This run uses the ASAP7 PDK with modified .lib files. The gates' delay, capacitance and power values were changed, so the results differ from those of the original ASAP7. The other PDK files (.lef, .gds, wire RC) are unchanged.

## src/rtl/axis_gap_pkg.sv

```systemverilog
// Shared types and helpers for the AXI-Stream inter-packet gap checker.
package axis_gap_pkg;

  typedef enum logic [1:0] {
    ST_START,
    ST_GAP,
    ST_PKT,
    ST_DROP
  } gap_state_e;

  // All-ones value for a counter of the given width (width 1..63).
  function automatic logic [63:0] gap_sat(input int width);
    return ~64'd0 >> (64 - width);
  endfunction

endpackage

```

## src/rtl/axis_gap_stats.sv

```systemverilog
// Gap statistics for debug registers: last gap, minimum gap and saturating violation count.
module axis_gap_stats
  import axis_gap_pkg::*;
#(
  parameter int GAP_WIDTH = 16
) (
  input  logic                 clk,
  input  logic                 sreset,
  input  logic                 update,
  input  logic [GAP_WIDTH-1:0] gap,
  input  logic                 viol,
  input  logic                 clear,
  output logic                 gap_violation,
  output logic [GAP_WIDTH-1:0] last_gap,
  output logic [GAP_WIDTH-1:0] min_gap,
  output logic [GAP_WIDTH-1:0] violation_count
);

  localparam logic [GAP_WIDTH-1:0] SAT = GAP_WIDTH'(gap_sat(GAP_WIDTH));

  logic                 pulse_reg, pulse_next;
  logic [GAP_WIDTH-1:0] last_reg, last_next;
  logic [GAP_WIDTH-1:0] min_reg, min_next;
  logic [GAP_WIDTH-1:0] count_reg, count_next;

  always_comb begin
    pulse_next = update && viol;
    last_next  = last_reg;
    min_next   = min_reg;
    count_next = count_reg;
    // A clear outranks a coincident update; the violation pulse is kept regardless.
    if (clear) begin
      last_next  = '0;
      min_next   = SAT;
      count_next = '0;
    end else if (update) begin
      last_next = gap;
      if (gap < min_reg) begin
        min_next = gap;
      end
      if (viol && (count_reg != SAT)) begin
        count_next = count_reg + 1'b1;
      end
    end
  end

  always_ff @(posedge clk) begin
    if (sreset) begin
      pulse_reg <= 1'b0;
      last_reg  <= '0;
      min_reg   <= SAT;
      count_reg <= '0;
    end else begin
      pulse_reg <= pulse_next;
      last_reg  <= last_next;
      min_reg   <= min_next;
      count_reg <= count_next;
    end
  end

  assign gap_violation   = pulse_reg;
  assign last_gap        = last_reg;
  assign min_gap         = min_reg;
  assign violation_count = count_reg;

endmodule

```

## config.mk

```make
export PLATFORM = asap7
export DESIGN_NAME = axis_gap_stats
export DESIGN_NICKNAME = d
export VERILOG_FILES = /design/src/rtl/axis_gap_pkg.sv /design/src/rtl/axis_gap_stats.sv
export SDC_FILE = /design/constraint.sdc
export NUM_CORES = 1
export LEC_CHECK = 0
export ABC_AREA = 1
export BC_NLDM_LIB_FILES = /design/modified/asap7sc7p5t_AO_RVT_FF_nldm_211120.lib /design/modified/asap7sc7p5t_INVBUF_RVT_FF_nldm_220122.lib /design/modified/asap7sc7p5t_OA_RVT_FF_nldm_211120.lib /design/modified/asap7sc7p5t_SIMPLE_RVT_FF_nldm_211120.lib /design/modified/asap7sc7p5t_SEQ_RVT_FF_nldm_220123.lib
export BUFFER_PORTS_ARGS = -buffer_cell BUFx3_ASAP7_75t_R
export CAP_MARGIN = 20
export CORE_MARGIN = 2
export CORE_UTILIZATION = 56
export CORNER = BC
export CTS_CLUSTER_SIZE = 30
export DETAILED_ROUTE_END_ITERATION = 8
export MAX_ROUTING_LAYER = M5
export PLACE_DENSITY_LB_ADDON = 0.3
export SLEW_MARGIN = 20
export SYNTH_ARGS = -nofsm -noshare
export SYNTH_HDL_FRONTEND = slang
export SYNTH_SLANG_ARGS = --single-unit
```

## constraint.sdc

```tcl
# times in ps, capacitances in fF
create_clock -name clk -period 440 [get_ports clk]
set_clock_uncertainty 20 [all_clocks]
set_input_delay 88 -clock clk [delete_from_list [all_inputs] [get_ports clk]]
set_output_delay 88 -clock clk [all_outputs]
set_load 3 [all_outputs]
```

## asap7_excerpts/config.mk

```make
# Excerpt of asap7/config.mk
# The design's config.mk overrides what is set with ?=.
export DONT_USE_CELLS          = *x1p*_ASAP7* *xp*_ASAP7*
export DONT_USE_CELLS          += SDF* ICG*
export IO_PLACER_H             ?= M4
export IO_PLACER_V             ?= M5
export PLACE_DENSITY ?= 0.60
export MIN_ROUTING_LAYER       ?= M2
export MIN_CLK_ROUTING_LAYER   ?= M4
export MAX_ROUTING_LAYER       ?= M7
```

## asap7_excerpts/tech.lef

```lef
# Excerpt of asap7/lef/asap7_tech_1x_201209.lef
LAYER M1
  TYPE ROUTING ;
  DIRECTION VERTICAL ;
  PITCH 0.036 ;
  WIDTH 0.018 ;
END M1
LAYER M2
  TYPE ROUTING ;
  DIRECTION HORIZONTAL ;
  WIDTH 0.018 ;
  PITCH 0.045 0.036 ;
END M2
LAYER M3
  TYPE ROUTING ;
  DIRECTION VERTICAL ;
  PITCH 0.036 ;
  WIDTH 0.018 ;
END M3
LAYER M4
  TYPE ROUTING ;
  DIRECTION HORIZONTAL ;
  PITCH 0.048 ;
  WIDTH 0.024 ;
END M4
LAYER M5
  TYPE ROUTING ;
  DIRECTION VERTICAL ;
  PITCH 0.048 ;
  WIDTH 0.024 ;
END M5
LAYER M6
  TYPE ROUTING ;
  DIRECTION HORIZONTAL ;
  PITCH 0.064 ;
  WIDTH 0.032 ;
END M6
LAYER M7
  TYPE ROUTING ;
  DIRECTION VERTICAL ;
  PITCH 0.064 ;
  WIDTH 0.032 ;
  TYPE ROUTING ;
  DIRECTION VERTICAL ;
END M7
# Excerpt of asap7/lef/asap7sc7p5t_28_R_1x_220121a.lef
SITE asap7sc7p5t
  CLASS CORE ;
  SIZE 0.054 BY 0.270 ;
END asap7sc7p5t
```

## asap7_excerpts/setRC.tcl

```tcl
# Excerpt of asap7/setRC.tcl
# kohm/um and fF/um, for estimates until the routed wires are extracted.
set_layer_rc -layer M2 -resistance 4.62311E-02 -capacitance 1.84542E-01
set_layer_rc -layer M3 -resistance 3.63251E-02 -capacitance 1.53955E-01
set_layer_rc -layer M4 -resistance 2.03083E-02 -capacitance 1.89434E-01
set_layer_rc -layer M5 -resistance 1.93005E-02 -capacitance 1.71593E-01
set_layer_rc -layer M6 -resistance 1.18619E-02 -capacitance 1.76146E-01
set_layer_rc -layer M7 -resistance 1.25311E-02 -capacitance 1.47030E-01
set_wire_rc -signal -resistance 3.23151E-02 -capacitance 1.73323E-01
set_wire_rc -clock -resistance 5.13971E-02 -capacitance 1.44549E-01
```

## asap7_excerpts/modified/cells.lib

```liberty
/* modified .lib: these are not the original PDK's values */
/* An excerpt, not the whole library; the values are the modified ones that the flow read. Cells:
   for some kinds of gate, the type with the most total area after synthesis (run 1). Some cells of
   the worst setup path after layout (run 1) are included. Some of that path's arcs have their delay
   table, with only the index points near the path's slews and loads. The other tables are samples,
   cut to their first index points. All files have the units and conditions of the first. Other
   cells, attributes and tables are omitted. */
/* /design/modified/asap7sc7p5t_AO_RVT_FF_nldm_211120.lib (modified) */
library (asap7sc7p5t_AO_RVT_FF_nldm_211120) {
  delay_model : table_lookup;
  capacitive_load_unit (1,ff);
  leakage_power_unit : "1pW";
  time_unit : "1ps";
  voltage_unit : "1V";
  nom_voltage : 0.77;
  lu_table_template (delay_template_7x7_x1) {
    variable_1 : input_net_transition;
    variable_2 : total_output_net_capacitance;
  }
  cell (AOI21x1_ASAP7_75t_R) {
    area : 0.11664;
    leakage_power () {
      value : 121.997;
    }
    pin (Y) {
      direction : output;
      function : "(!A1 * !B) + (!A2 * !B)";
      timing () {
        related_pin : "A2";
        timing_sense : negative_unate;
        timing_type : combinational;
        cell_rise (delay_template_7x7_x1) {
          index_1 ("10, 20, 40");
          index_2 ("5.76, 11.52, 23.04");
          values ( \
            "24.2689, 40.6786, 73.3127", \
            "27.0402, 43.426, 76.0432", \
            "32.1703, 48.8253, 81.2916" \
          );
        }
      }
    }
    pin (A1) {
      direction : input;
      capacitance : 1.153;
      rise_capacitance : 1.13765;
      fall_capacitance : 1.153;
    }
    pin (A2) {
      direction : input;
      capacitance : 1.01349;
      rise_capacitance : 1.01262;
      fall_capacitance : 1.01349;
    }
    pin (B) {
      direction : input;
      capacitance : 1.15471;
      rise_capacitance : 1.15471;
      fall_capacitance : 1.15239;
    }
  }
}
/* /design/modified/asap7sc7p5t_INVBUF_RVT_FF_nldm_220122.lib (modified) */
library (asap7sc7p5t_INVBUF_RVT_FF_nldm_211120) {
  lu_table_template (delay_template_7x7_x1) {
    variable_1 : input_net_transition;
    variable_2 : total_output_net_capacitance;
  }
  cell (BUFx6f_ASAP7_75t_R) {
    area : 0.1458;
    leakage_power () {
      value : 448.8;
    }
    pin (Y) {
      direction : output;
      function : "A";
      timing () {
        related_pin : "A";
        timing_sense : positive_unate;
        timing_type : combinational;
        cell_rise (delay_template_7x7_x1) {
          index_1 ("5, 10");
          index_2 ("2.88, 5.76, 11.52");
          values ( \
            "13.7509, 15.8403, 19.4534", \
            "15.6889, 17.7677, 21.3495" \
          );
        }
      }
    }
    pin (A) {
      direction : input;
      capacitance : 1.11985;
      rise_capacitance : 1.11985;
      fall_capacitance : 1.11688;
    }
  }
  cell (INVx1_ASAP7_75t_R) {
    area : 0.04374;
    leakage_power () {
      value : 59.3615;
    }
    pin (Y) {
      direction : output;
      function : "!A";
      timing () {
        related_pin : "A";
        timing_sense : negative_unate;
        timing_type : combinational;
        cell_rise (delay_template_7x7_x1) {
          index_1 ("5, 10, 20");
          index_2 ("0.72, 1.44, 2.88");
          values ( \
            "7.00136, 9.66353, 14.8765", \
            "8.99378, 11.9305, 17.12", \
            "11.8134, 15.7143, 21.861" \
          );
        }
      }
    }
    pin (A) {
      direction : input;
      capacitance : 0.608507;
      rise_capacitance : 0.608473;
      fall_capacitance : 0.608507;
    }
  }
}
/* /design/modified/asap7sc7p5t_OA_RVT_FF_nldm_211120.lib (modified) */
library (asap7sc7p5t_OA_RVT_FF_nldm_211120) {
  lu_table_template (delay_template_7x7_x1) {
    variable_1 : input_net_transition;
    variable_2 : total_output_net_capacitance;
  }
  power_lut_template (power_template_7x7_x1) {
    variable_1 : input_transition_time;
    variable_2 : total_output_net_capacitance;
  }
  cell (OAI21x1_ASAP7_75t_R) {
    area : 0.11664;
    leakage_power () {
      value : 84.2486;
    }
    pin (Y) {
      direction : output;
      function : "(!A1 * !A2) + (!B)";
      timing () {
        related_pin : "A1";
        timing_sense : negative_unate;
        timing_type : combinational;
        cell_rise (delay_template_7x7_x1) {
          index_1 ("5, 10");
          index_2 ("0.72, 1.44");
          values ( \
            "8.08155, 10.1124", \
            "9.67729, 11.6763" \
          );
        }
      }
      internal_power () {
        related_pin : "B";
        when : "(!A1 * A2)";
        rise_power (power_template_7x7_x1) {
          index_1 ("5, 10, 20");
          index_2 ("0.72, 1.44, 2.88");
          values ( \
            "0.277965, 0.28334, 0.290815", \
            "0.271526, 0.274769, 0.281622", \
            "0.271603, 0.274064, 0.276628" \
          );
        }
      }
    }
    pin (A1) {
      direction : input;
      capacitance : 1.04094;
      rise_capacitance : 1.04094;
      fall_capacitance : 1.02893;
    }
    pin (A2) {
      direction : input;
      capacitance : 0.906293;
      rise_capacitance : 0.905192;
      fall_capacitance : 0.906293;
    }
    pin (B) {
      direction : input;
      capacitance : 1.15827;
      rise_capacitance : 1.15775;
      fall_capacitance : 1.15827;
    }
  }
}
/* /design/modified/asap7sc7p5t_SIMPLE_RVT_FF_nldm_211120.lib (modified) */
library (asap7sc7p5t_SIMPLE_RVT_FF_nldm_250407) {
  lu_table_template (delay_template_7x7) {
    variable_1 : input_net_transition;
    variable_2 : total_output_net_capacitance;
  }
  power_lut_template (power_template_7x7) {
    variable_1 : input_transition_time;
    variable_2 : total_output_net_capacitance;
  }
  cell (AND2x2_ASAP7_75t_R) {
    area : 0.08748;
    cell_leakage_power : 99.6146;
    leakage_power () {
      value : 99.6146;
    }
    pin (Y) {
      direction : output;
      function : "(A * B)";
      timing () {
        related_pin : "A";
        timing_sense : positive_unate;
        timing_type : combinational;
        cell_rise (delay_template_7x7) {
          index_1 ("5, 10, 20");
          index_2 ("1.44, 2.88");
          values ( \
            "26.3876, 30.906", \
            "28.1489, 32.663", \
            "31.2923, 35.8303" \
          );
        }
      }
    }
    pin (A) {
      direction : input;
      capacitance : 0.452422;
      rise_capacitance : 0.452422;
      fall_capacitance : 0.443389;
    }
    pin (B) {
      direction : input;
      capacitance : 0.461609;
      rise_capacitance : 0.460911;
      fall_capacitance : 0.461609;
    }
  }
  cell (NAND2x1_ASAP7_75t_R) {
    area : 0.08748;
    cell_leakage_power : 92.0087;
    leakage_power () {
      value : 92.0087;
    }
    pin (Y) {
      direction : output;
      function : "(!A) + (!B)";
      internal_power () {
        related_pin : "B";
        rise_power (power_template_7x7) {
          index_1 ("5, 10");
          index_2 ("0.72, 1.44, 2.88");
          values ( \
            "0.214963, 0.235024, 0.25338", \
            "0.196059, 0.213464, 0.233709" \
          );
        }
      }
    }
    pin (A) {
      direction : input;
      capacitance : 0.992662;
      rise_capacitance : 0.992662;
      fall_capacitance : 0.961685;
    }
    pin (B) {
      direction : input;
      capacitance : 0.994106;
      rise_capacitance : 0.992625;
      fall_capacitance : 0.994106;
    }
  }
  cell (NAND2x2_ASAP7_75t_R) {
    area : 0.1458;
    pin (Y) {
      direction : output;
      function : "(!A) + (!B)";
      timing () {
        related_pin : "B";
        timing_sense : negative_unate;
        timing_type : combinational;
        cell_rise (delay_template_7x7) {
          index_1 ("20, 40, 80");
          index_2 ("1.44, 2.88, 5.76");
          values ( \
            "13.1197, 16.7246, 22.4692", \
            "17.3772, 22.0629, 29.6033", \
            "23.7444, 29.9258, 39.8264" \
          );
        }
      }
    }
    pin (A) {
      direction : input;
      capacitance : 1.93116;
      rise_capacitance : 1.93116;
      fall_capacitance : 1.87329;
    }
    pin (B) {
      direction : input;
      capacitance : 2.04402;
      rise_capacitance : 2.04051;
      fall_capacitance : 2.04402;
    }
  }
  cell (NOR2x1_ASAP7_75t_R) {
    area : 0.08748;
    cell_leakage_power : 65.5982;
    leakage_power () {
      value : 65.5982;
    }
    pin (Y) {
      direction : output;
      function : "(!A * !B)";
    }
    pin (A) {
      direction : input;
      capacitance : 0.860658;
      rise_capacitance : 0.831673;
      fall_capacitance : 0.860658;
    }
    pin (B) {
      direction : input;
      capacitance : 0.87231;
      rise_capacitance : 0.87231;
      fall_capacitance : 0.870762;
    }
  }
  cell (NOR2x2_ASAP7_75t_R) {
    area : 0.1458;
    pin (Y) {
      direction : output;
      function : "(!A * !B)";
      timing () {
        related_pin : "A";
        timing_sense : negative_unate;
        timing_type : combinational;
        cell_fall (delay_template_7x7) {
          index_1 ("80, 160");
          index_2 ("1.44, 2.88, 5.76");
          values ( \
            "24.5731, 29.9368, 38.9843", \
            "32.4268, 39.3071, 51.0865" \
          );
        }
      }
    }
    pin (A) {
      direction : input;
      capacitance : 1.66556;
      rise_capacitance : 1.61064;
      fall_capacitance : 1.66556;
    }
    pin (B) {
      direction : input;
      capacitance : 1.759;
      rise_capacitance : 1.759;
      fall_capacitance : 1.75566;
    }
  }
  cell (XOR2x2_ASAP7_75t_R) {
    area : 0.16038;
    cell_leakage_power : 167.183;
    leakage_power () {
      value : 167.183;
    }
    pin (Y) {
      direction : output;
      function : "(A * !B) + (!A * B)";
      timing () {
        related_pin : "A";
        timing_sense : non_unate;
        timing_type : combinational;
        cell_rise (delay_template_7x7) {
          index_1 ("5, 10, 20");
          index_2 ("1.44, 2.88, 5.76");
          values ( \
            "28.3998, 31.5782, 36.9889", \
            "30.2038, 33.3873, 38.7968", \
            "33.3412, 36.5274, 41.9403" \
          );
        }
      }
    }
    pin (A) {
      direction : input;
      capacitance : 0.876327;
      rise_capacitance : 0.808473;
      fall_capacitance : 0.876327;
    }
    pin (B) {
      direction : input;
      capacitance : 0.951931;
      rise_capacitance : 0.951931;
      fall_capacitance : 0.946176;
    }
  }
}
/* /design/modified/asap7sc7p5t_SEQ_RVT_FF_nldm_220123.lib (modified) */
library (asap7sc7p5t_SEQ_RVT_FF_nldm_220123) {
  lu_table_template (delay_template_7x7) {
    variable_1 : input_net_transition;
    variable_2 : total_output_net_capacitance;
  }
  power_lut_template (passive_power_template_7x1) {
    variable_1 : input_transition_time;
  }
  cell (DFFHQNx1_ASAP7_75t_R) {
    area : 0.2916;
    leakage_power () {
      value : 230.568;
    }
    pin (QN) {
      direction : output;
      function : "IQN";
      timing () {
        related_pin : "CLK";
        timing_sense : non_unate;
        timing_type : rising_edge;
        cell_rise (delay_template_7x7) {
          index_1 ("10, 20, 40, 80");
          index_2 ("5.76, 11.52");
          values ( \
            "98.4372, 127.984", \
            "103.209, 132.73", \
            "110.071, 139.591", \
            "118.999, 148.5" \
          );
        }
      }
    }
    pin (CLK) {
      direction : input;
      capacitance : 0.495909;
      rise_capacitance : 0.491577;
      fall_capacitance : 0.495909;
      internal_power () {
        when : "(!D * !QN)";
        fall_power (passive_power_template_7x1) {
          index_1 ("5, 10");
          values ( \
            "0.569352, 0.564756" \
          );
        }
      }
    }
    pin (D) {
      direction : input;
      capacitance : 0.590282;
      rise_capacitance : 0.590282;
      fall_capacitance : 0.588293;
    }
    ff (IQN,IQNN) {
      clocked_on : "CLK";
      next_state : "!D";
    }
  }
}
```

The following results are with the modified .lib, not the original.
# [Yosys cells after proc, flatten, opt, wreduce, memory -nomap -nowiden]
# Index checks and enable logic that the tools add are counted.
[word_totals] reg_bits=49 inputBits=21
[op_classes] add_sub_neg=1 magnitude_cmp=1 n_eq_ne=1 n_reduce_logical=5
[ops] op="$add 16x1->16 const B" count=1
[ops] op="$lt 16x16->1" count=1
[ops] op="$ne 16x16->1 const B" count=1
[ops] op="$reduce_and 2->1" count=2
[ops] op="$logic_and 1x1->1" count=2
[ops] op="$reduce_or 2->1" count=1

# [Depth between registers and ports, before layout]
# Gate-level depths: netlist (run 1).
[depth] word_depth=3 mapped_depth=11 depth_no_buf=10

# [Least setup slack after synthesis (run 1)]
# Ideal clock, no wire load.
[synth_timing] path_type="register to register" start="reg count_reg[1], in the netlist violation_count[1]" end="reg count_reg[4], in the netlist violation_count[4]" setup_time_ps=21.3 t_arrival_ps=283.5 setup_slack_ps=115.1 stages_incl_launch_ff=9 n_path_buf=1 cell_sequence="DFFHQNx1 NOR3x2 NAND2x1 NOR3x1 NAND3x1 OAI21x1 BUFx6f NAND2x1 AOI21x1"
[synth_via] elab_chain_cells=3
[synth_lines] item="start: declaration" line="axis_gap_stats.sv:24" rtl="logic [GAP_WIDTH-1:0] count_reg, count_next;"
[synth_lines] item="start signal: assignment" line="axis_gap_stats.sv:57" rtl="count_reg <= count_next;"
[synth_lines] item="parallel branches: the longest is 3 deep, another holds $add 16x1->16"
# Parallel ways; which one is timed is not known.
# A chain may end at the register's enable or synchronous reset.

# [Worst setup path after layout (run 1)]
[layout_timing] start="reg count_reg[0], in the netlist violation_count[0]" end="reg count_reg[2], in the netlist violation_count[2]"
# The elaborated chain is that of the path after synthesis.

# [Cells and area after synthesis (run 1), for the excerpt's cell types]
[synth_cell_usage] cell_type="DFFHQNx1" count=49 area_um2=14.288
[synth_cell_usage] cell_type="OAI21x1" count=35 area_um2=4.082
[synth_cell_usage] cell_type="NAND2x1" count=46 area_um2=4.024
[synth_cell_usage] cell_type="AOI21x1" count=33 area_um2=3.849
[synth_cell_usage] cell_type="INVx1" count=56 area_um2=2.449
[synth_cell_usage] cell_type="NOR2x1" count=26 area_um2=2.274
[synth_cell_usage] cell_type="NAND2x2" count=14 area_um2=2.041
[synth_cell_usage] cell_type="NOR2x2" count=12 area_um2=1.750
[synth_cell_usage] cell_type="XOR2x2" count=8 area_um2=1.283
[synth_cell_usage] cell_type="BUFx6f" count=7 area_um2=1.021
[synth_cell_usage] cell_type="AND2x2" count=1 area_um2=0.087
[synth_cell_usage] cell_type="other types (14)" count=72 area_um2=7.917
[synth_cell_usage] cell_type="total" count=359 area_um2=45.067

# [Worst setup path after layout (run 1), arc by arc]
# Extracted parasitics: loads include the wires, and delays are computed at the effective capacitance, not at the whole load.
[layout_launch] path_type="register to register" launch_clk_at_ps=49.2
[layout_arcs] cell_type="DFFHQNx1" arc="CLK -> QN" edges="rise -> rise" input_wire_delay_ps=0.0 input_transition_ps=34.9 fanout=5 output_load_fF=6.75 cell_delay_ps=113.2
[layout_arcs] cell_type="NOR2x2" arc="A -> Y" edges="rise -> fall" input_wire_delay_ps=0.4 input_transition_ps=90.1 fanout=2 output_load_fF=2.99 cell_delay_ps=31.4
[layout_arcs] cell_type="NAND2x2" arc="B -> Y" edges="fall -> rise" input_wire_delay_ps=0.2 input_transition_ps=36.0 fanout=1 output_load_fF=2.37 cell_delay_ps=19.3
[layout_arcs] cell_type="NOR3x2" arc="A -> Y" edges="rise -> fall" input_wire_delay_ps=0.2 input_transition_ps=22.8 fanout=5 output_load_fF=6.95 cell_delay_ps=25.7
[layout_arcs] cell_type="NAND3x2" arc="A -> Y" edges="fall -> rise" input_wire_delay_ps=0.9 input_transition_ps=39.1 fanout=5 output_load_fF=6.18 cell_delay_ps=31.7
[layout_arcs] cell_type="NOR2x2" arc="B -> Y" edges="rise -> fall" input_wire_delay_ps=0.2 input_transition_ps=44.0 fanout=2 output_load_fF=2.21 cell_delay_ps=18.4
[layout_arcs] cell_type="AOI21x1" arc="A2 -> Y" edges="fall -> rise" input_wire_delay_ps=0.1 input_transition_ps=21.1 fanout=11 output_load_fF=14.39 cell_delay_ps=50.9
[layout_arcs] cell_type="NOR2x1" arc="B -> Y" edges="rise -> fall" input_wire_delay_ps=2.0 input_transition_ps=105.2 fanout=1 output_load_fF=1.73 cell_delay_ps=30.1
[layout_arcs] cell_type="NOR2x2" arc="A -> Y" edges="fall -> rise" input_wire_delay_ps=0.1 input_transition_ps=38.0 fanout=1 output_load_fF=0.68 cell_delay_ps=13.6
[layout_path_end] t_arrival_ps=387.8 required_ps=456.0 setup_slack_ps=68.2

The following results are with the modified .lib, not the original.
==> results of run 1 <==
[area by class of cell]
type / count / area share
sequential: 49 / 0.273
tap: 64 / 0.0356
multi-input combinational: 228 / 0.496
inverter: 67 / 0.0596
clock buffer: 7 / 0.0111
timing repair buffer: 74 / 0.125
[worst max-delay path, stage by stage, from the launching register on]
cell and delay [ps]:
DFFHQNx1 113, NOR2x2 31, NAND2x2 19, NOR3x2 26
NAND3x2 32, NOR2x2 18, AOI21x1 51, NOR2x1 30
NOR2x2 14
[power groups by stage]
stage	sequential [mW]	clock, mW	combinational, mW
6_report	0.140	0.0728	0.0720
5_1_grt	0.140	0.0769	0.0759
4_1_cts	0.140	0.0731	0.0727
3_5_place_dp	0.145	0	0.0725
3_3_place_gp	0.145	0	0.0711
2_1_floorplan	0.144	0	0.0538
[state kept, by name (all words and copies together), names as in the netlist]
| name | count |
|---|---|
| min_gap | 16 |
| last_gap | 16 |
| gap_violation | 1 |
| violation_count | 16 |
[metal layers]
metal | share of wire | GRT usage | vias up
M4 | 0.12 | 0.0378 | 51
M2 | 0.33 | 0.120 | 1563
M3 | 0.48 | 0.132 | 156
M6 | 0 | - | 0
M5 | 0.062 | 0.0246 | 0
M7 | 0 | - | -
M1 | - | - | 1243
[cell usage in the layout (no fill, tap or decap)]
cell / synthesis / layout
AND2x2: 1 / 1
NAND3x2: 1 / 1
NOR2x2: 12 / 12
AO21x1: 2 / 2
AOI211x1: 1 / 1
DFFHQNx1: 49 / 49
OA22x2: 1 / 1
NAND2x2: 14 / 14
INVx1: 56 / 56
BUFx2: 5 / 5
BUFx6f: 7 / 1
OA21x2: 37 / 37
BUFx4f: 0 / 1
XNOR2x2: 3 / 3
NAND3x1: 4 / 4
INVx2: 10 / 10
NAND2x1: 46 / 46
BUFx4: 3 / 1
BUFx3: 0 / 73
OAI21x1: 35 / 35
AOI21x1: 33 / 33
AOI22x1: 1 / 1
INVx4: 1 / 1
NOR2x1: 26 / 26
XOR2x2: 8 / 8
NOR3x1: 1 / 1
NOR3x2: 2 / 2
[through the flow]
| step | hold WS [ps] | power (mW) | setup slack (ps) |
|---|---|---|---|
| after floorplan | 45.3 | 0.198 | 115 |
| after global placement | 46.8 | 0.216 | 76.2 |
| after detailed placement | 47.7 | 0.217 | 71.4 |
| after CTS | 15.8 | 0.286 | 68.2 |
| after global routing | 13.5 | 0.293 | 50.7 |
| final | 16.4 | 0.285 | 68.2 |
[kinds of logic (layout without fill, tap and decap cells)]
group	Yosys count	after routing	share of synthesized area
XOR/XNOR	11	11	0.0391
buffers and inverters	82	148	0.107
AO/OA/AOI/OAI	110	110	0.274
AND/OR/NAND/NOR	107	107	0.263
flip-flops	49	49	0.317
[worst max path at each step]
stage,startpoint,to,slack [ps],depth (start not counted)
detailed placement,violation_count[0]$_SDFFE_PP0P_,violation_count[2]$_SDFFE_PP0P_,71,8
finish,violation_count[0]$_SDFFE_PP0P_,violation_count[2]$_SDFFE_PP0P_,68,8
global route,violation_count[0]$_SDFFE_PP0P_,violation_count[2]$_SDFFE_PP0P_,51,8
global placement,violation_count[0]$_SDFFE_PP0P_,violation_count[2]$_SDFFE_PP0P_,76,8
CTS,violation_count[0]$_SDFFE_PP0P_,violation_count[2]$_SDFFE_PP0P_,68,8
floorplan,violation_count[1]$_SDFFE_PP0P_,violation_count[4]$_SDFFE_PP0P_,115,8
==> reports/qor.csv, run 1 <==
stage,metric,value,unit
worst_setup_path,r2r_slack,68,ps
global_routing,grt_start_max_net_pins,29,
pwr,p_int,0.184,mW
cells_and_area,fin_util,0.680,
drt,wl_m4,108,um
drt,firstDrtPassIters,4,
sta,drv_slew,0,
cells_and_area,nNetsFinal,446,
cells_and_area,final_layout_size_suffix_gt1_frac,0.402,
pwr,swShare,0.354,
synth,yosys-top-cells-count,"56 x INVx1, 49 x DFFHQNx1, 46 x NAND2x1, 37 x OA21x2, 35 x OAI21x1",
die,initial_core_util,0.585,
worst_setup_path,path_max_fanout,11,
placement,dpl.hpwl,692,um
cells_and_area,fin_cells,489,
drt,totalWireLength,869,um
placement,gp_congestion,0.568,
synth,syn_area,45.1,um2
clocking,cts_tree,built,
worst_hold_path,hold_path_end,gap_violation$_SDFF_PP0_,
die,rows,32,
synth,syn_inst,359,
pwr,p_per_area,5440,nW/um2
synth,netlist.area_leader.share,0.317,
sta,period_share,0.845,
drt,vias,3013,
worst_setup_path,worst-setup-path-type,flip-flop to flip-flop,
cells_and_area,area_growth,16.2,%
drt,ant_nets,0,
pwr,switching_power,0.101,mW
drt,viasPerCell,6.16,
worst_setup_path,startpoint_type,flip-flop,
clocking,cts.repair.resized,0,
synth,yosysMostFrequentCell,INVx1,
synth,ys_seq_area_frac,0.317,
worst_hold_path,whs_path_depth,2,
pwr,p_comb_frac,0.253,
synth,synth_area_leaders,"DFFHQNx1 32%, OAI21x1 9.1%, NAND2x1 8.9%",
synth,syn_nets,380,
sta,setup_violations,0,
sta,finalCriticalPeriod,372,ps
cells_and_area,finish.instance_area,52.4,um2
global_routing,grt_overflow,0,
cells_and_area,fillerInstances,457,
die,coreArea,77.0,um2
pwr,irDropWorstVdd,1.69,mV
synth,synth_warnings,1,
placement,port-buffer-count,69,
sta,finalSetupTns,0,ps
job,maxCapViolCount,0,
pwr,p_seq_frac,0.492,
worst_setup_path,worstReg2RegStart,violation_count[0]$_SDFFE_PP0P_,
clocking,htree_levels,2,
worst_setup_path,r2r-end,violation_count[2]$_SDFFE_PP0P_,
global_routing,grt_pass1_vias,2956,
worst_setup_path,cp.required,456,ps
worst_setup_path,crit_path_end_kind,flip-flop,
placement,place_inst,482,
drt,wl_m2,285,um
clocking,clockBufferDepth,2,
sta,tightest_slew,105,ps
drt,wl_m3,421,um
synth,ys_seq_elements,49,
drt,routedWlPerCell,1.78,um
run_status,outcome,completed,
pwr,power_frac_clock,0.256,
clocking,root_buffer,BUFx2,
cells_and_area,regArea,14.3,um2
synth,ys.flop_type,DFFHQNx1,
clocking,cts_sinks,49,
global_routing,grt_pass1_wl,1410,um
sta,max_freq,2.69,GHz
clocking,cts_hold_buf,0,
pwr,p_leak,47.7,nW
cells_and_area,num_antenna_cells,0,
cells_and_area,multi_input_area,26.0,um2
global_routing,track_usage,0.0839,
die,io_pins,70,
die,die_width,13.0,um
clocking,cts_setup_buffers,0,
sta,slew_headroom,0.671,
clocking,numCtsBuffers,5,
synth,avgSynthCellArea,0.126,um2
worst_setup_path,crit_arrival,388,ps
synth,yosys.area.top_type,DFFHQNx1,
clocking,clock_latency,51,ps
clocking,clkTransAtPathRegs,36,ps
synth,yosysUniqueCellTypes,25,
synth,async_reset_ff_frac,0,
die,die-area,168,um2
drt,drc,0,
placement,placed_cell_area,51.8,um2
worst_hold_path,hold_start,sreset,
worst_setup_path,rr_worst_depth,8,
sta,timing_hold_violations_final,0,
drt,drtIter0Drc,41,
die,die_y,13.0,um
worst_hold_path,hold_path_class,input pin to flip-flop,
sta,rsz0062_at_grt,false,
No activity file was read; power rests on OpenSTA's default activity.
==> inputs of run 2 (changes only) <==
--- a/config.mk
+++ b/config.mk
@@ -5,12 +5,12 @@
 export SDC_FILE = /design/constraint.sdc
 export NUM_CORES = 1
 export LEC_CHECK = 0
-export ABC_AREA = 1
+export ABC_AREA = 0
 export BC_NLDM_LIB_FILES = /design/modified/asap7sc7p5t_AO_RVT_FF_nldm_211120.lib /design/modified/asap7sc7p5t_INVBUF_RVT_FF_nldm_220122.lib /design/modified/asap7sc7p5t_OA_RVT_FF_nldm_211120.lib /design/modified/asap7sc7p5t_SIMPLE_RVT_FF_nldm_211120.lib /design/modified/asap7sc7p5t_SEQ_RVT_FF_nldm_220123.lib
 export BUFFER_PORTS_ARGS = -buffer_cell BUFx3_ASAP7_75t_R
 export CAP_MARGIN = 20
 export CORE_MARGIN = 2
-export CORE_UTILIZATION = 56
+export CORE_UTILIZATION = 49
 export CORNER = BC
 export CTS_CLUSTER_SIZE = 30
 export DETAILED_ROUTE_END_ITERATION = 8
==> constraint.sdc (replaced) <==
# times in ps, capacitances in fF
create_clock -name clk -period 320 [get_ports clk]
set_clock_uncertainty 20 [all_clocks]
set_input_delay 64 -clock clk [delete_from_list [all_inputs] [get_ports clk]]
set_output_delay 64 -clock clk [all_outputs]
set_load 3 [all_outputs]
The following results are with the modified .lib, not the original.
==> reports/qor.csv, run 2 <==
stage,metric,value,unit,change
run_status,outcome,finished with violations,,
run_status,violations,negative setup slack,,
synth,yosys.area.top_type,DFFHQNx1,,
sta,finalSetupTns,-516,ps,-516 ps
synth,synth_warnings,1,,unchanged
sta,setup_violations,16,,+16
drt,drtIter0Drc,73,,+78%
synth,syn_area,37.4,um2,-17%
clocking,clkTransAtPathRegs,37,ps,about the same
worst_setup_path,cp_top_family,simple AND/OR/NAND/NOR gates,,
clocking,cts_tree,built,,
sta,slew_headroom,0.764,,+0.0925
worst_setup_path,cp.required,334,ps,-122 ps
synth,synth_area_leaders,"DFFHQNx1 38%, NAND2x1 8.7%, OA211x2 7.2%",,
synth,yosysMostFrequentCell,INVx1,,
clocking,numCtsBuffers,5,,unchanged
drt,totalWireLength,840,um,-3.3%
pwr,p_comb_frac,0.195,,-0.058
pwr,p_leak,56.3,nW,+18%
job,maxCapViolCount,0,,unchanged
pwr,p_per_area,7240,nW/um2,+33%
global_routing,track_usage,0.0789,,-0.00492
pwr,p_int,0.249,mW,+35%
drt,routedWlPerCell,1.78,um,+0.14%
worst_setup_path,path_max_fanout,3,,-8
drt,ant_nets,0,,unchanged
drt,drc,0,,unchanged
synth,yosysUniqueCellTypes,29,,+16%
pwr,power_frac_clock,0.276,,+0.020
pwr,irDropWorstVdd,2.57,mV,+52%
clocking,htree_levels,2,,unchanged
cells_and_area,layout_commonest_cell,BUFx3,,
cells_and_area,nNetsFinal,431,,-3.4%
pwr,p_seq_frac,0.529,,+0.037
global_routing,grt_pass1_vias,2725,,-7.8%
synth,syn_inst,306,,-15%
drt,firstDrtPassIters,4,,unchanged
die,die_width,12.7,um,-1.8%
sta,whs,4.97,ps,-11.5 ps
synth,ys_seq_area_frac,0.382,,+0.0653
worst_setup_path,crit_path_end_kind,flip-flop,,
synth,ys.flop_type,DFFHQNx1,,
sta,drv_slew,0,,unchanged
clocking,root_buffer,BUFx2,,
sta,max_freq,2.62,GHz,-2.5%
die,io_pins,70,,unchanged
cells_and_area,fin_cells,472,,-3.5%
synth,netlist.area_leader.share,0.382,,+0.0653
die,die_y,12.7,um,-1.8%
worst_setup_path,max_stage_delay,80,ps,-34 ps
sta,finalCriticalPeriod,381,ps,+9.37 ps
sta,timing_hold_violations_final,0,,unchanged
global_routing,grt_pass1_wl,1300,um,-7.5%
synth,yosys-top-cells-count,"51 x INVx1, 49 x DFFHQNx1, 37 x NAND2x1, 30 x BUFx2, 23 x OA211x2",,
sta,setup_ws,-61.1,ps,-129 ps
synth,avgSynthCellArea,0.122,um2,-2.7%
worst_setup_path,startpoint_type,flip-flop,,
drt,viasPerCell,6.19,,+0.51%
worst_setup_path,slowest_stage,DFFHQNx1,,
cells_and_area,finish.instance_area,49.4,um2,-5.7%
cells_and_area,area_growth,32.1,%,
worst_setup_path,crit_arrival,395,ps,+8 ps
pwr,switching_power,0.108,mW,+7.4%
die,die-area,162,um2,-3.6%
placement,place_inst,446,,-7.5%
die,rows,31,,-3.1%
placement,pre_cts_slack,-51.5,ps,-123 ps
sta,period_share,1.19,,+0.346
drt,vias,2923,,-3.0%
global_routing,grt_overflow,0,,unchanged
placement,dpl.hpwl,637,um,-8.0%
global_routing,grt_start_max_net_pins,48,,+66%
cells_and_area,final_layout_size_suffix_gt1_frac,0.515,,+0.112
cells_and_area,num_antenna_cells,0,,unchanged
worst_setup_path,crit_top_cell,OR4x1,,
worst_setup_path,crit_path_cell_trace,OR5x1 > OR4x1 > OR4x1 > OR3x1 > XNOR2x1 > AND2x4,,
sta,tightest_slew,75.6,ps,-29.6 ps
cells_and_area,most-common-layout-cells,"119 x BUFx3, 51 x INVx1, 49 x DFFHQNx1",,
sta,rsz0062_at_grt,true,,
clocking,clockBufferDepth,2,,unchanged
worst_setup_path,worst-setup-path-type,flip-flop to flip-flop,,
placement,port-buffer-count,69,,unchanged
worst_hold_path,hold_path_class,input pin to flip-flop,,
synth,syn_nets,327,,-14%
worst_setup_path,crit_buf_inv,0,,unchanged
pwr,swShare,0.303,,-0.0510
die,initial_core_util,0.517,,-0.0687
synth,async_reset_ff_frac,0,,unchanged
clocking,clock_latency,50,ps,about the same
placement,gp_congestion,0.583,,+2.6%
synth,ys_seq_elements,49,,unchanged
die,coreArea,72.3,um2,-6.1%
placement,placed_cell_area,46.6,um2,-9.9%
clocking,cts_sinks,49,,unchanged
-- run 2: changes by cell type in the layout (fill, tap and decap cells not counted), moves of 8 or more --
cell     previous run  this run
OAI21x1            35         9
NAND2x1            46        36
INVx2              10         0
OA21x2             37        17
NOR2x2             12         1
NAND2x2            14         1
OR4x1               0        19
AOI21x1            33         4
OA211x2             0        24
AND3x1              0         8
NOR2x1             26         5
BUFx3              73       119
-- run 2: final timing paths --
check             cells after the start  slack [ps]                        startpoint                                to
setup reg to reg                      6         -61   violation_count[5]$_SDFFE_PP0P_  violation_count[13]$_SDFFE_PP0P_
hold / removal                        2           5                            gap[0]          last_gap[0]$_SDFFE_PP0P_
hold reg to reg                       1          50  violation_count[15]$_SDFFE_PP0P_  violation_count[14]$_SDFFE_PP0P_
setup / recovery                      6         -61   violation_count[5]$_SDFFE_PP0P_  violation_count[13]$_SDFFE_PP0P_
-- run 2: timing repair --
action / 4_1_cts / 5_1_grt
gates cloned: 0 / 1
hold endpoints to repair: 1 / 0
setup buffers: 11 / 8
hold buffers: 1 / 0
pin swaps: 6 / 25
gates resized for setup: 0 / 6
setup endpoints to repair: 20 / 26
-- run 2: per-layer routing --
metal | wire, um | vias up | track usage
M5 | 49 | 0 | 0.0256
M7 | 0 | - | -
M2 | 308 | 1513 | 0.130
M6 | 0 | 0 | -
M1 | - | 1203 | -
M4 | 98 | 43 | 0.0311
M3 | 383 | 164 | 0.112
-- run 2: logic make-up after synthesis --
logic type | Yosys count | synth area share
and+or+nand+nor | 96 | 0.238
xor gates and xnor gates | 14 | 0.0605
adders and majority gates | 3 | 0.0105
DFF | 49 | 0.382
buffers and inverters | 82 | 0.121
AOI/OAI and AO/OA | 62 | 0.188
-- run 2: area by class of cell --
type	instances	area, um2
fillers	381	23.0
multi-input cells	176	18.9
flip-flops and latches	49	14.3
repair buffers	127	11.5
inverters	51	2.23
well taps	62	1.81
clock buffers	7	0.583
-- run 2: through the flow --
step,power [mW],utilization
6_report,0.357,0.682
3_3_place_gp,0.262,0.645
2_1_floorplan,0.239,-
4_1_cts,0.358,0.668
5_1_grt,0.367,0.682
3_5_place_dp,0.262,0.645
-- run 2: power groups by stage --
stage | Sequential (mW) | Combinational [mW] | Clock [mW]
floorplan | 0.197 | 0.0419 | 0
global placement | 0.196 | 0.0661 | 0
detailed placement | 0.196 | 0.0665 | 0
CTS | 0.189 | 0.0693 | 0.0996
global route | 0.190 | 0.0734 | 0.104
finish | 0.189 | 0.0695 | 0.0986
-- run 2: worst reg2reg max path, stage by stage (launching register included) --
cell,delay (ps)
DFFHQNx1,80
OR5x1,67
OR4x1,55
OR4x1,52
OR3x1,48
XNOR2x1,16
AND2x4,29
==> inputs of run 3 (changes only) <==
--- a/config.mk
+++ b/config.mk
@@ -5,12 +5,12 @@
 export SDC_FILE = /design/constraint.sdc
 export NUM_CORES = 1
 export LEC_CHECK = 0
-export ABC_AREA = 0
+export ABC_AREA = 1
 export BC_NLDM_LIB_FILES = /design/modified/asap7sc7p5t_AO_RVT_FF_nldm_211120.lib /design/modified/asap7sc7p5t_INVBUF_RVT_FF_nldm_220122.lib /design/modified/asap7sc7p5t_OA_RVT_FF_nldm_211120.lib /design/modified/asap7sc7p5t_SIMPLE_RVT_FF_nldm_211120.lib /design/modified/asap7sc7p5t_SEQ_RVT_FF_nldm_220123.lib
 export BUFFER_PORTS_ARGS = -buffer_cell BUFx3_ASAP7_75t_R
 export CAP_MARGIN = 20
 export CORE_MARGIN = 2
-export CORE_UTILIZATION = 49
+export CORE_UTILIZATION = 51
 export CORNER = BC
 export CTS_CLUSTER_SIZE = 30
 export DETAILED_ROUTE_END_ITERATION = 8
The following results are with the modified .lib, not the original.
==> reports/qor.csv, run 3 (same netlist as run 1, synthesis figures left out) <==
stage,metric,value,unit,change
drt,totalWireLength,899,um,+7.0%
sta,slew_headroom,0.714,,-0.0493
sta,tightest_slew,91.4,ps,+15.8 ps
sta,finalCriticalPeriod,307,ps,-74.4 ps
placement,port-buffer-count,69,,unchanged
worst_setup_path,r2r_slack,13,ps,+74 ps
sta,period_share,0.959,,-0.232
pwr,p_int,0.260,mW,+4.5%
worst_setup_path,startpoint_type,flip-flop,,
cells_and_area,fin_cells,527,,+12%
worst_hold_path,whs_path_depth,3,,+1
cells_and_area,num_antenna_cells,0,,unchanged
worst_setup_path,max_stage_delay,88,ps,+8 ps
pwr,p_per_area,7280,nW/um2,+0.62%
worst_hold_path,hold_start,sreset,,
sta,timing_hold_violations_final,0,,unchanged
placement,place_inst,495,,+11%
pwr,power_frac_clock,0.263,,-0.013
clocking,numCtsBuffers,5,,unchanged
placement,dpl.hpwl,692,um,+8.7%
die,initial_core_util,0.526,,+0.00876
die,die_y,13.4,um,+5.2%
pwr,irDropWorstVdd,2.15,mV,-16%
worst_setup_path,crit_arrival,324,ps,-72 ps
drt,routedWlPerCell,1.71,um,-4.1%
pwr,p_comb_frac,0.260,,+0.065
drt,drc,0,,unchanged
worst_hold_path,hold_path_class,input pin to flip-flop,,
clocking,clkTransAtPathRegs,39,ps,+2 ps
worst_setup_path,r2r-end,violation_count[6]$_SDFFE_PP0P_,,
pwr,swShare,0.354,,+0.0512
run_status,outcome,completed,,
die,coreArea,85.8,um2,+19%
drt,vias,3165,,+8.3%
drt,viasPerCell,6.01,,-3.0%
cells_and_area,most-common-layout-cells,"87 x BUFx3, 56 x INVx1, 48 x DFFHQNx1",,
clocking,cts_sinks,49,,unchanged
drt,firstDrtPassIters,3,,-1
worst_setup_path,crit_top_cell,NOR2x1,,
worst_setup_path,worst-setup-path-type,flip-flop to flip-flop,,
worst_hold_path,hold_path_end,gap_violation$_SDFF_PP0_,,
cells_and_area,finish.instance_area,55.3,um2,+12%
cells_and_area,nNetsFinal,479,,+11%
worst_setup_path,path_max_fanout,12,,+9
clocking,clockBufferDepth,2,,unchanged
cells_and_area,area_growth,22.7,%,
worst_setup_path,cp.required,337,ps,+2 ps
sta,setup_violations,0,,-16
die,die_width,13.4,um,+5.2%
pwr,switching_power,0.143,mW,+32%
clocking,htree_levels,2,,unchanged
die,rows,34,,+9.7%
pwr,p_seq_frac,0.477,,-0.052
clocking,cts_tree,built,,
cells_and_area,fillerInstances,478,,+25%
pwr,p_leak,52.7,nW,-6.4%
worst_setup_path,slowest_stage,DFFHQNx1,,
cells_and_area,layout_commonest_cell,BUFx3,,
global_routing,grt_pass1_wl,1470,um,+13%
global_routing,track_usage,0.0811,,+0.00219
worst_setup_path,worstReg2RegStart,violation_count[0]$_SDFFE_PP0P_,,
die,die-area,180,um2,+11%
die,io_pins,70,,unchanged
drt,ant_nets,0,,unchanged
global_routing,grt_pass1_vias,3217,,+18%
worst_setup_path,rr_worst_depth,8,,+2
sta,drv_slew,0,,unchanged
placement,placed_cell_area,52.7,um2,+13%
global_routing,grt_start_max_net_pins,29,,-40%
clocking,root_buffer,BUFx2,,
sta,max_freq,3.26,GHz,+24%
sta,rsz0062_at_grt,false,,
drt,drtIter0Drc,24,,-67%
global_routing,grt_overflow,0,,unchanged
worst_setup_path,crit_path_cell_trace,BUFx3 > NOR3x2 > NAND2x1 > NOR3x1 > NAND3x1 > OAI21x1 > NOR2x1 > NOR2x1,,
cells_and_area,final_layout_size_suffix_gt1_frac,0.449,,-0.0658
job,maxCapViolCount,0,,unchanged
worst_setup_path,crit_path_end_kind,flip-flop,,
placement,gp_congestion,0.595,,+2.0%
clocking,clock_latency,51,ps,about the same
## run 3: cell types whose count changed in the layout (fill, tap and decap cells not counted), sizes merged, moves of 19 or more
cell | previous run | this run
OA21 | 17 | 37
OAI21 | 9 | 35
OA211 | 24 | 0
BUF | 134 | 115
AOI21 | 4 | 33
NAND2 | 37 | 60
NOR2 | 6 | 38
OR4 | 19 | 0
## run 3: per-layer routing
layer  up-vias  share of wire  wire [um]  track usage
M6           0              0          0            -
M3         139           0.47        422        0.124
M2        1675           0.37        331        0.121
M4          41           0.11         96       0.0357
M1        1310              -          -            -
M7           -              0          0            -
M5           0          0.055         49       0.0246
## run 3: worst max path at each step
stage | start | to | slack [ps] | cells past startpoint
global placement | min_gap[15]$_SDFFE_PP1P_ | min_gap[5]$_SDFFE_PP1P_ | 10 | 10
floorplan | min_gap[15]$_SDFFE_PP1P_ | min_gap[3]$_SDFFE_PP1P_ | -0.5 | 11
global route | violation_count[0]$_SDFFE_PP0P_ | violation_count[6]$_SDFFE_PP0P_ | 0.5 | 8
detailed placement | min_gap[15]$_SDFFE_PP1P_ | min_gap[1]$_SDFFE_PP1P_ | 5 | 10
CTS | min_gap[15]$_SDFFE_PP1P_ | min_gap[3]$_SDFFE_PP1P_ | 3 | 9
finish | violation_count[0]$_SDFFE_PP0P_ | violation_count[6]$_SDFFE_PP0P_ | 13 | 8
## run 3: worst max-delay path, delay by kind of cell, from the launching register on
| family | cells | cell delay (ps) |
|---|---|---|
| AO/OA/AOI/OAI | 1 | 45 |
| buffers and inverters | 1 | 31 |
| AND/OR/NAND/NOR | 6 | 107 |
| flip-flops | 1 | 88 |
## run 3: area by class of cell
| cell class | instances | area (um2) | share of cell area |
|---|---|---|---|
| Inverter | 67 | 3.12 | 0.0564 |
| Tap cell | 68 | 1.98 | 0.0358 |
| Sequential cell | 49 | 14.3 | 0.259 |
| Multi-Input combinational cell | 228 | 26.0 | 0.469 |
| Clock buffer | 8 | 0.656 | 0.0119 |
| Timing Repair Buffer | 107 | 9.29 | 0.168 |
## run 3: power by group through the flow
stage	logic [mW]	registers (mW)	clock network (mW)
detailed placement	0.101	0.199	0
CTS	0.105	0.192	0.107
floorplan	0.0740	0.198	0
global route	0.110	0.193	0.114
finish	0.105	0.192	0.106
global placement	0.0999	0.199	0
## run 3: stage by stage
| step | setup slack, ps | setup TNS, ps | power [mW] | hold slack, ps | util |
|---|---|---|---|---|---|
| 2_1_floorplan | -0.529 | -2.78 | 0.272 | 35.2 | - |
| 3_3_place_gp | 9.57 | 0 | 0.299 | 46.6 | 0.614 |
| 3_5_place_dp | 5.36 | 0 | 0.300 | 47.8 | 0.614 |
| 4_1_cts | 2.63 | 0 | 0.404 | 5.38 | 0.637 |
| 5_1_grt | 0.521 | 0 | 0.417 | 2.05 | 0.645 |
| 6_report | 13.2 | 0 | 0.403 | 6.11 | 0.645 |
## run 3: what timing repair did
item	in CTS	in global routing
hold buffers	17	0
setup endpoints to repair	0	22
gates resized for setup	0	0
setup buffers	0	7
hold endpoints to repair	27	0
